### src/rtl/imem_loader_pkg.sv
// Shared definitions for the instruction-memory loader and the memory it fills.
package imem_loader_pkg;

    localparam int unsigned IMEM_BYTES = 256;
    localparam int unsigned CHK_W      = 8;
    localparam int unsigned LEN_W      = 16;

    typedef enum logic [2:0] {
        IDLE   = 3'd0,
        HDR_LO = 3'd1,
        HDR_HI = 3'd2,
        DATA   = 3'd3,
        CHK    = 3'd4,
        DONE   = 3'd5,
        ERR    = 3'd6
    } loader_state_t;

    // Modulo-2^CHK_W running sum used for the trailing frame checksum.
    function automatic logic [CHK_W-1:0] chk8_add(input logic [CHK_W-1:0] acc,
                                                  input logic [7:0]       b);
        return acc + CHK_W'(b);
    endfunction

endpackage

### src/rtl/imem_loader.sv
// Loads a framed byte stream (len, payload, checksum) into instruction memory
// and keeps the core in reset until a complete, checksum-verified image exists.
module imem_loader
    import imem_loader_pkg::*;
#(
    parameter int unsigned ADDR_W    = 8,
    parameter int unsigned MEM_BYTES = IMEM_BYTES
) (
    input  logic              clk,
    input  logic              reset,
    input  logic              start,
    input  logic [7:0]        rx_data,
    input  logic              rx_valid,
    output logic              rx_ready,
    output logic              mem_we,
    output logic [ADDR_W-1:0] mem_addr,
    output logic [7:0]        mem_wdata,
    output logic              cpu_hold,
    output logic              busy,
    output logic              done,
    output logic              error,
    output logic [ADDR_W:0]   bytes_written
);

    localparam int unsigned CNT_W = ADDR_W + 1;

    loader_state_t    state;
    logic [LEN_W-1:0] len_q;
    logic [CNT_W-1:0] count_q;
    logic [CHK_W-1:0] chk_q;
    logic [LEN_W-1:0] hdr_len;
    logic             accept;

    // Ready depends on state alone so the host can never see a valid->ready loop.
    assign rx_ready = (state == HDR_LO) || (state == HDR_HI) ||
                      (state == DATA)   || (state == CHK);
    assign accept   = rx_valid && rx_ready;
    assign hdr_len  = {rx_data, len_q[7:0]};

    always_ff @(posedge clk or posedge reset) begin
        if (reset) begin
            state         <= IDLE;
            len_q         <= '0;
            count_q       <= '0;
            chk_q         <= '0;
            mem_we        <= 1'b0;
            mem_addr      <= '0;
            mem_wdata     <= '0;
            cpu_hold      <= 1'b1;
            busy          <= 1'b0;
            done          <= 1'b0;
            error         <= 1'b0;
            bytes_written <= '0;
        end else begin
            mem_we <= 1'b0;
            if (mem_we) begin
                bytes_written <= bytes_written + CNT_W'(1);
            end
            case (state)
                IDLE, DONE, ERR: begin
                    if (start) begin
                        state         <= HDR_LO;
                        len_q         <= '0;
                        count_q       <= '0;
                        chk_q         <= '0;
                        cpu_hold      <= 1'b1;
                        busy          <= 1'b1;
                        done          <= 1'b0;
                        error         <= 1'b0;
                        bytes_written <= '0;
                    end
                end
                HDR_LO: begin
                    if (accept) begin
                        len_q[7:0] <= rx_data;
                        state      <= HDR_HI;
                    end
                end
                HDR_HI: begin
                    if (accept) begin
                        len_q[15:8] <= rx_data;
                        if (hdr_len > LEN_W'(MEM_BYTES)) begin
                            state <= ERR;
                            busy  <= 1'b0;
                            error <= 1'b1;
                        end else if (hdr_len == '0) begin
                            state <= CHK;
                        end else begin
                            state <= DATA;
                        end
                    end
                end
                DATA: begin
                    if (accept) begin
                        mem_we    <= 1'b1;
                        mem_addr  <= count_q[ADDR_W-1:0];
                        mem_wdata <= rx_data;
                        count_q   <= count_q + CNT_W'(1);
                        chk_q     <= chk8_add(chk_q, rx_data);
                        if (LEN_W'(count_q) == len_q - LEN_W'(1)) begin
                            state <= CHK;
                        end
                    end
                end
                CHK: begin
                    if (accept) begin
                        busy <= 1'b0;
                        if (rx_data == chk_q) begin
                            state    <= DONE;
                            done     <= 1'b1;
                            cpu_hold <= 1'b0;
                        end else begin
                            state <= ERR;
                            error <= 1'b1;
                        end
                    end
                end
                default: begin
                    state <= IDLE;
                end
            endcase
        end
    end

endmodule

### config.mk
export PLATFORM = asap7
export DESIGN_NAME = imem_loader
export DESIGN_NICKNAME = d
export VERILOG_FILES = /design/src/rtl/imem_loader_pkg.sv /design/src/rtl/imem_loader.sv
export SDC_FILE = /design/constraint.sdc
export NUM_CORES = 1
export LEC_CHECK = 0
export ABC_AREA = 1
export ABC_CLOCK_PERIOD_IN_PS = 315
export BUFFER_PORTS_ARGS = -buffer_cell BUFx2_ASAP7_75t_R
export CORE_UTILIZATION = 35
export CORNER = BC
export CTS_CLUSTER_DIAMETER = 5
export CTS_CLUSTER_SIZE = 10
export DETAILED_ROUTE_END_ITERATION = 12
export GPL_ROUTABILITY_DRIVEN = 0
export GPL_TIMING_DRIVEN = 1
export HOLD_SLACK_MARGIN = 15.0
export PLACE_DENSITY = 0.55
export REMOVE_ABC_BUFFERS = 1
export SLEW_MARGIN = 15
export SYNTH_ARGS = -nofsm -noshare
export SYNTH_HDL_FRONTEND = slang
export SYNTH_SLANG_ARGS = --single-unit
### constraint.sdc
# times in ps, capacitances in fF
create_clock -name clk -period 315 [get_ports clk]
set_clock_uncertainty 20 [all_clocks]
set_input_delay 0 -clock clk [delete_from_list [all_inputs] [get_ports clk]]
set_output_delay 0 -clock clk [all_outputs]
set_load 5 [all_outputs]
==> impl_results.md, run 1 <==
- Sequential cell area fraction in the yosys report: 0.390
- Yosys cell types: 38
- Largest cells by area after synthesis: DFFASRHQNx1, XOR2x2, INVx1
- Slowest CP cell: DFFASRHQNx1
- Post-synth top cells: INVx1, DFFASRHQNx1, NAND2x1
- Most frequent cell after synthesis: INVx1
- Setup TNS: 0 ps
- Full die area: 241 um2
- M3 Track Usage GR: 0.146
- CTS Sinks: 66
- Worst-margin pin slew: 118 ps
- Synth Warn #: 1
- Dpl hpwl: 973 um
- Slew Viols, Final: 0
- Post-DR wirelength/cell: 1.80 um
- GRT Overall Usage: 0.0709
- First-pass GRT wire length: 2170 um
- Number of global-route vias before repair: 4403
- R2R depth: 9
- Drt total wl: 1370 um
- Core area: 179 um2
- Finished Layout Cells: 763
- # DRC: 0
- Worst-path maximum fanout: 13
- Dpl cell area: 72.1 um2
- Diode count: 0
- PD cells: 33300 nW/um2
- F_max: 3.43 GHz
- Leakage power: 41.3 nW
- Syn Std Cell Area: 64.1 um2
- Routed vias: 4669
- Post-synthesis cell count: 483
- P&R area growth vs syn: 23.5%
- Worst path cell trace: XOR2x2, OA21x2, NAND2x2, BUFx2, NAND2x2, INVx4, OR4x1, NAND2x1, AND3x2
- GR Layer Usage M4: 0.0192
- Critical Path RT: 328 ps
- Post-route minimum period: 292 ps
- Io pins: 43
- Initial Utilization: 0.359
- Hold path endpoint: len_q[11]$_DFFE_PP0P_
- Worst hold path class: in -> reg
- WP data arrival: 305 ps
- GR Overflow Total: 0
- Initial DRC Count: 77
- Worst path bufs/invs: 2
- Die Ht: 15.5 um
- CP dominant cell by count: NAND2x2
- Critical Path Start Type: flip-flop
- Reg2reg end: count_q[6]$_DFFE_PP0P_
- CP delay by family, top: simple AND/OR/NAND/NOR gates
- Final ANT Viol Nets: 0
- Post-route design area: 79.2 um2
- Die span in x: 15.5 um
- Busiest grt layer: M2
- Port Buffers: 42
- Grt M2 use: 0.158
- Worst-path clk slew: 16 ps
- Drt pass-1 iters: 3
- Share of layout cells above drive strength 1: 0.323
- Unrepaired setup endpoints after global routing: false
- FF+latch count, synth: 66
- Hold_sp: rx_data[3]
- Share of the synthesized area in the top cell type: 0.390
- Nets: 677
- CP max stage delay: 60 ps
- Vias per cell: 6.12
- Row count: 49
- IR drop worst, VDD: 9.19 mV
- Yosys top cell by area: DFFASRHQNx1
- R2R Path Start: state[1]$_DFFE_PP0P_
- Later-pin clock latency in the skew report: 47 ps
- Clk root buf: BUFx4
- Main synth FF type: DFFASRHQNx1
- Flop2flop setup slack: 23 ps
- Largest net degree at the start of global routing: 35
- FFs w/ async S/R, synth: 1.00
- CTS tree: built
- H-tree Lvls: 3
- Final Cycle Share: 0.927
- PostCTS Resize Cnt: 0
- Crit. End Element: flip-flop
- Status: complete, no violations
- Setup CP Type: reg -> reg
- Final setup fails: 0
- Slew headroom: 0.631
- Final Hold Viols: 0
- Max cap viols: 0
- Avg Cell Area, Syn: 0.133 um2
- CTS Buf Count: 9
- DP Cell Count: 677
- Hold path depth: 7
- Clk buf depth: 2
cell usage in the layout, fill, tap and decap left out, types with 2 or more instances in the layout:
cell           n
TIEHIx1       66
NOR2x1        36
XOR2x1         3
INVx1         90
BUFx4          9
AND3x1        36
AO22x1        12
AND2x2        12
OAI21x1       14
BUFx12         2
OA21x2        12
BUFx3          2
NAND2x1       45
BUFx8          2
AND4x1         2
OA211x2        2
BUFx2        114
FAx1           3
AO21x1        34
AOI21x1       18
INVx4          2
OAI22x1        3
XOR2x2        25
NOR2x2         4
NOR3x1         8
OR4x1          4
INVx2          7
NAND2x2       10
NAND3x1        7
DFFASRHQNx1   66
XNOR2x2        4
routing by layer:
metal	routed length, um	up-vias
M7	0	-
M5	43	0
M2	542	2625
M4	86	43
M6	0	0
M1	-	1804
M3	699	197
flip-flops by register name, indices dropped and copies added (netlist names):
| signal | count |
|---|---|
| chk_q | 8 |
| busy | 1 |
| mem_wdata | 8 |
| len_q | 16 |
| mem_we | 1 |
| bytes_written | 9 |
| cpu_hold | 1 |
| error | 1 |
| done | 1 |
| count_q | 9 |
| mem_addr | 8 |
| state | 3 |
cell families (layout without fill, tap and decap cells):
| family | after synthesis | count (layout) | share of synthesized area |
|---|---|---|---|
| AOI/OAI and AO/OA | 98 | 98 | 0.165 |
| xor gates and xnor gates | 32 | 32 | 0.0807 |
| adders and majority gates | 4 | 4 | 0.0116 |
| buffers and inverters | 113 | 230 | 0.0875 |
| DFF | 66 | 66 | 0.390 |
| other | 1 | 66 | 0.000682 |
| and+or+nand+nor | 169 | 169 | 0.264 |
area by class of cell:
cell class	instances	area [um2]
well taps	98	2.86
repair buffers	117	8.63
multi-input cells	303	33.4
clock inverters	1	0.0729
fillers	972	99.4
inverters	99	4.52
flip-flops and latches	66	25.0
tie cells	66	2.89
clock buffers	13	1.74
power breakdown:
| part | total [mW] | switching (mW) | internal [mW] |
|---|---|---|---|
| registers | 0.539 | 0.120 | 0.419 |
| logic | 1.84 | 1.04 | 0.801 |
| clock network | 0.252 | 0.112 | 0.140 |
tightest hold or removal path, cell delays in order:
cell and delay (ps):
BUFx2 10, BUFx2 12, BUFx2 12, BUFx2 15
BUFx2 19, AND3x1 14, AO21x1 13
per-stage QoR:
| stage | setup slack [ps] | hold WS, ps | power (mW) | util |
|---|---|---|---|---|
| after floorplan | 27.7 | -16.3 | 2.13 | - |
| after global placement | 48.0 | 3.95 | 2.33 | 0.404 |
| after detailed placement | 46.2 | 4.19 | 2.34 | 0.404 |
| after CTS | 24.1 | 15.8 | 2.65 | 0.443 |
| after global routing | 14.9 | 15.9 | 2.74 | 0.443 |
| final | 23.1 | 16.4 | 2.63 | 0.443 |
worst max path at each step:
| stage | end | slack (ps) | depth (start not counted) | from |
|---|---|---|---|---|
| final | count_q[6]$_DFFE_PP0P_ | 23 | 9 | state[1]$_DFFE_PP0P_ |
| after global routing | count_q[6]$_DFFE_PP0P_ | 15 | 9 | state[1]$_DFFE_PP0P_ |
| after CTS | len_q[15]$_DFFE_PP0P_ | 24 | 10 | state[1]$_DFFE_PP0P_ |
| after detailed placement | count_q[6]$_DFFE_PP0P_ | 46 | 8 | state[1]$_DFFE_PP0P_ |
| after global placement | count_q[6]$_DFFE_PP0P_ | 48 | 8 | state[1]$_DFFE_PP0P_ |
| after floorplan | count_q[6]$_DFFE_PP0P_ | 28 | 9 | state[1]$_DFFE_PP0P_ |
what timing repair did:
| item | in CTS | in global routing |
|---|---|---|
| setup buffers | 0 | 0 |
| endpoints found under the hold margin | 132 | 0 |
| hold buffers | 72 | 0 |
No activity file was read; power rests on OpenSTA's default activity.
==> run 2, diff against run 1 <==
ABC_CLOCK_PERIOD_IN_PS = 342   (was 315)
clock period = 342 ps   (was 315 ps; I/O delays follow)
==> impl_results.md, run 2 (same netlist as run 1, synthesis figures left out) <==
- Clk pwr share: 0.103 (+0.007)
- Biggest regs: len_q (16), bytes_written (9), count_q (9)
- # DRC: 0 (unchanged)
- DP Cell Count: 676 (-0.15%)
- Worst hold path class: in -> async
- Nets: 674 (-0.44%)
- GRT Overall Usage: 0.0718 (+0.000882)
- Worst path cell trace: XOR2x2, OA21x2, NAND2x2, BUFx2, INVx2, AO21x1, AND3x1, BUFx2, AO21x1, BUFx2
- CTS Buf Count: 9 (unchanged)
- CP dominant cell by count: BUFx2
- Critical Path RT: 356 ps (+28 ps)
- Finished Layout Cells: 762 (-0.13%)
- First-pass GRT wire length: 2190 um (+0.97%)
- Die Ht: 15.5 um (unchanged)
- Seq pwr share: 0.203 (about the same)
- Status: complete, no violations
- Slew Viols, Final: 0 (unchanged)
- Max reg flops: 16 (unchanged)
- Crit. End Element: flip-flop
- Clk root buf: BUFx4
- Diode count: 0 (unchanged)
- Psw: 1.18 mW (-7.4%)
- Row count: 49 (unchanged)
- Drt pass-1 iters: 3 (unchanged)
- Worst-margin pin slew: 171 ps (+53.1 ps)
- Io pins: 43 (unchanged)
- Port Buffers: 42 (unchanged)
- CP max stage delay: 60 ps (about the same)
- Slowest CP cell: DFFASRHQNx1
- Core area: 179 um2 (unchanged)
- Number of global-route vias before repair: 4358 (-1.0%)
- Sw frac: 0.484 (about the same)
- Max cap viols: 0 (unchanged)
- Full die area: 241 um2 (unchanged)
- Commonest non-fill, non-tap cells in the layout: BUFx2, INVx1, DFFASRHQNx1, TIEHIx1, NAND2x1
- Routed vias: 4678 (+0.19%)
- Final setup fails: 0 (unchanged)
- Post-DR wirelength/cell: 1.80 um (+0.35%)
- PostCTS Resize Cnt: 0 (unchanged)
- IR drop worst, VDD: 6.56 mV (-29%)
- Internal: 1.26 mW (-7.4%)
- Initial DRC Count: 76 (-1.3%)
- Die span in x: 15.5 um (unchanged)
- Pwr Total: 2.44 mW (-7.4%)
- Util after Layout: 0.443 (about the same)
- Unrepaired setup endpoints after global routing: false
- Vias per cell: 6.14 (+0.32%)
- Critical Path Start Type: flip-flop
- Initial Utilization: 0.359 (unchanged)
- Later-pin clock latency in the skew report: 47 ps (about the same)
- Hold_ws: 15.9 ps (-0.442 ps)
- Comb power frac: 0.693 (-0.007)
- Fillers: 952 (-2.1%)
- Slew headroom: 0.465 (-0.166)
- Final Hold Viols: 0 (unchanged)
- WP data arrival: 324 ps (+19 ps)
- Largest net degree at the start of global routing: 45 (+29%)
- Clk buf depth: 2 (unchanged)
- Drt total wl: 1380 um (+0.22%)
- Final ANT Viol Nets: 0 (unchanged)
- Post-route minimum period: 310 ps (+18.4 ps)
- Worst-path maximum fanout: 14 (+1)
- CTS tree: built
- F_max: 3.22 GHz (-5.9%)
- Worst-path clk slew: 18 ps (+2 ps)
- GR Overflow Total: 0 (unchanged)
- Biggest register: len_q
- Setup TNS: 0 ps (unchanged)
- PD cells: 30800 nW/um2 (-7.3%)
- Setup CP Type: reg -> reg
- P&R area growth vs syn: 23.4% (about the same)
- Leakage power: 41.2 nW (-0.16%)
- Dpl hpwl: 956 um (-1.8%)
- Final Cycle Share: 0.907 (-0.0195)
- Commonest non-fill, non-tap cell in the layout: BUFx2
- CTS Sinks: 66 (unchanged)
- H-tree Lvls: 3 (unchanged)
- Share of layout cells above drive strength 1: 0.322 (-0.00102)
## run 2: final timing paths
kind                                       from  slack, ps  depth (start not counted)                         end
max                        state[1]$_DFFE_PP0P_         32                         10       len_q[15]$_DFFE_PP0P_
min                                       reset         16                          8  bytes_written[5]$_DFF_PP0_
max reg2reg                state[1]$_DFFE_PP0P_         32                         10       len_q[15]$_DFFE_PP0P_
min reg2reg                    done$_DFFE_PP0P_         19                          1            done$_DFFE_PP0P_
max in group asynchronous                 reset        221                          8        cpu_hold$_DFFE_PP1P_
min in group clk                     rx_data[3]         18                          7       len_q[11]$_DFFE_PP0P_
## run 2: area by class of cell
type                       instances  area [um2]  area share
sequential                        66        25.0       0.316
clock inverter                     2       0.175     0.00221
clock buffer                      14        1.87      0.0236
inverter                          99        4.52      0.0571
multi-input combinational        303        33.4       0.423
tap                               98        2.86      0.0361
tie                               66        2.89      0.0365
timing repair buffer             114        8.34       0.105
## run 2: worst max-delay path: cells and delay by family (launching register included)
family,cells,cell delay [ps]
buffers and inverters,4,83
xor gates and xnor gates,1,33
DFF,1,60
and+or+nand+nor,2,30
AOI/OAI and AO/OA,3,66
## run 2: metal layers
metal | up-vias | global-route usage | wire, um
M5 | 0 | 0.0297 | 61
M3 | 184 | 0.146 | 690
M1 | 1798 | - | -
M2 | 2636 | 0.159 | 537
M4 | 60 | 0.0152 | 86
M6 | 0 | 0 | 0
M7 | - | 0 | 0
## run 2: through the flow
stage	setup slack (ps)	instance area [um2]
after CTS	31.0	79.1
final	31.7	79.1
after global placement	69.0	72.0
after global routing	23.3	79.1
after floorplan	54.7	65.9
after detailed placement	64.7	72.0
## run 2: power groups by stage
stage                     sequential (mW)  combinational [mW]  clock (mW)
after CTS                           0.497                1.70       0.255
after detailed placement            0.503                1.65           0
after global placement              0.502                1.64           0
after floorplan                     0.492                1.47           0
after global routing                0.503                1.77       0.264
final                               0.496                1.69       0.252
## run 2: what timing repair did
action | 4_1_cts | 5_1_grt
setup buffers | 0 | 0
endpoints found under the hold margin | 110 | 0
hold buffers | 70 | 0
==> run 3, diff against run 2 <==
CORE_UTILIZATION = 30   (was 35)
PLACE_DENSITY = 0.49   (was 0.55)
==> impl_results.md, run 3 (same netlist as run 1, synthesis figures left out) <==
- Full die area: 276 um2 (+14%)
- Pwr Total: 2.42 mW (-1.0%)
- IR drop worst, VDD: 6.31 mV (-3.9%)
- CP dominant cell by count: BUFx2
- Top Metal Used: M5
- Dpl hpwl: 987 um (+3.3%)
- CP delay by family, top: buffers and inverters
- Io pins: 43 (unchanged)
- Clk root buf: BUFx4
- Later-pin clock latency in the skew report: 47 ps (about the same)
- Critical Path Start Type: flip-flop
- CP endpoint: len_q[15]$_DFFE_PP0P_
- Biggest regs: len_q (16), bytes_written (9), count_q (9)
- Nets: 671 (-0.45%)
- Crit. End Element: flip-flop
- # DRC: 0 (unchanged)
- Leakage power: 40.8 nW (-1.1%)
- Vias per cell: 6.01 (-2.2%)
- PostCTS Resize Cnt: 0 (unchanged)
- Post-DR wirelength/cell: 1.86 um (+2.9%)
- Internal: 1.23 mW (-2.4%)
- Setup CP Type: reg -> reg
- Clk buf depth: 2 (unchanged)
- PD cells: 30600 nW/um2 (-0.69%)
- Unrepaired setup endpoints after global routing: false
- DR WL M3: 732 um (+6.1%)
- Stages on worst setup path: 10 (unchanged)
- Setup TNS: 0 ps (unchanged)
- Final Cycle Share: 0.926 (+0.0187)
- Final setup fails: 0 (unchanged)
- Psw: 1.19 mW (+0.52%)
- H-tree Lvls: 3 (unchanged)
- Flop2flop setup slack: 25 ps (-6 ps)
- Comb power frac: 0.703 (+0.010)
- Row count: 53 (+8.2%)
- Status: complete, no violations
- Final ANT Viol Nets: 0 (unchanged)
- GRT Overall Usage: 0.0645 (-0.00731)
- M4 WL: 76 um (-12%)
- GR Overflow Total: 0 (unchanged)
- Post-route minimum period: 317 ps (+6.38 ps)
- WL M2: 565 um (+5.2%)
- Drt total wl: 1420 um (+3.6%)
- Clk pwr share: 0.092 (-0.011)
- Drt pass-1 iters: 3 (unchanged)
- Worst setup path startpoint: state[1]$_DFFE_PP0P_
- CP max stage delay: 60 ps (about the same)
- Sw frac: 0.491 (+0.00742)
- Max reg flops: 16 (unchanged)
- Max cap viols: 0 (unchanged)
- Hold path depth: 7
- Initial Utilization: 0.307 (-0.0517)
- Slew Viols, Final: 0 (unchanged)
- Worst hold path class: in -> reg
- Worst path cell trace: XOR2x2, OA21x2, NAND2x2, BUFx2, INVx2, AO21x1, AND3x1, BUFx2, AO21x1, BUFx2
- Slowest CP cell: DFFASRHQNx1
- Diode count: 0 (unchanged)
- Share of layout cells above drive strength 1: 0.319 (-0.00308)
- Worst-path maximum fanout: 13 (-1)
- Initial DRC Count: 92 (+21%)
- WP data arrival: 330 ps (+6 ps)
- Hold buffers post-CTS: 67 (-4.3%)
- First-pass GRT wire length: 2250 um (+2.9%)
- CTS tree: built
- F_max: 3.16 GHz (-2.0%)
- Seq pwr share: 0.205 (+0.002)
- Slew headroom: 0.544 (+0.0792)
- CTS Buf Count: 9 (unchanged)
- Final Hold Viols: 0 (unchanged)
- Commonest non-fill, non-tap cell in the layout: BUFx2
- Largest net degree at the start of global routing: 43 (-4.4%)
- Routed vias: 4607 (-1.5%)
- Number of global-route vias before repair: 4446 (+2.0%)
- P&R area growth vs syn: 23.0%
- Worst-margin pin slew: 146 ps (-25.3 ps)
- Worst-path clk slew: 17 ps (about the same)
- CTS Sinks: 66 (unchanged)
- Worst path bufs/invs: 4 (unchanged)
- Biggest register: len_q
- R2R depth: 10 (unchanged)
- Reg2reg end: len_q[15]$_DFFE_PP0P_
- Commonest non-fill, non-tap cells in the layout: BUFx2, INVx1, DFFASRHQNx1, TIEHIx1, NAND2x1
- Port Buffers: 42 (unchanged)
- Setup Buffers After CTS: 0 (unchanged)
- Critical Path RT: 355 ps (about the same)
- Die span in x: 16.6 um (+7.0%)
- R2R Path Start: state[1]$_DFFE_PP0P_
- Core area: 209 um2 (+17%)
- Die Ht: 16.6 um (+7.0%)
[run 3: changes by cell type in the layout (fill, tap and decap cells not counted), sizes merged]
cell  previous run  this run
BUF            128       124
INV            101       102
[run 3: per-layer routing]
layer / GRT usage / vias to the layer above
M7: 0 / -
M6: 0 / 0
M5: 0.0207 / 0
M4: 0.0142 / 54
M3: 0.135 / 167
M2: 0.144 / 2594
M1: - / 1792
[run 3: worst register-to-register path, delay by kind of cell (launching register included)]
family                 cells  stage delay, ps
buffers and inverters      4              88
AO/OA/AOI/OAI              3              67
XOR/XNOR                   1              34
AND/OR/NAND/NOR            2              34
flip-flops                 1              60
[run 3: power groups by stage]
stage | combinational, mW | clock [mW] | sequential, mW
floorplan | 1.47 | 0 | 0.492
global placement | 1.65 | 0 | 0.502
detailed placement | 1.66 | 0 | 0.504
CTS | 1.71 | 0.226 | 0.497
global route | 1.78 | 0.235 | 0.503
finish | 1.70 | 0.222 | 0.496
[run 3: area by class of cell]
| cell class | instances | area, um2 |
|---|---|---|
| well taps | 106 | 3.09 |
| tie cells | 66 | 2.89 |
| clock inverters | 3 | 0.262 |
| multi-input cells | 303 | 33.4 |
| inverters | 99 | 4.52 |
| repair buffers | 111 | 8.12 |
| clock buffers | 13 | 1.52 |
| fillers | 1083 | 130 |
| flip-flops and latches | 66 | 25.0 |
[run 3: worst min path at each step]
stage | from | to | slack (ps)
final | rx_data[1] | mem_wdata[1]$_DFFE_PP0P_ | 17
after global routing | rx_data[1] | mem_wdata[1]$_DFFE_PP0P_ | 17
after CTS | rx_data[1] | mem_wdata[1]$_DFFE_PP0P_ | 16
after detailed placement | rx_data[7] | len_q[7]$_DFFE_PP0P_ | 5
after global placement | rx_data[7] | len_q[7]$_DFFE_PP0P_ | 5
after floorplan | rx_data[5] | len_q[5]$_DFFE_PP0P_ | -16
[run 3: stage by stage]
step	cell area, um2	utilization	cells	hold WS, ps	setup slack, ps
floorplan	65.9	-	534	-16.3	54.7
global placement	72.2	0.346	684	5.46	67.3
detailed placement	72.2	0.346	684	5.30	64.0
CTS	78.9	0.378	767	15.8	26.6
global route	78.9	0.378	767	16.8	16.4
finish	78.9	0.378	767	16.7	25.4
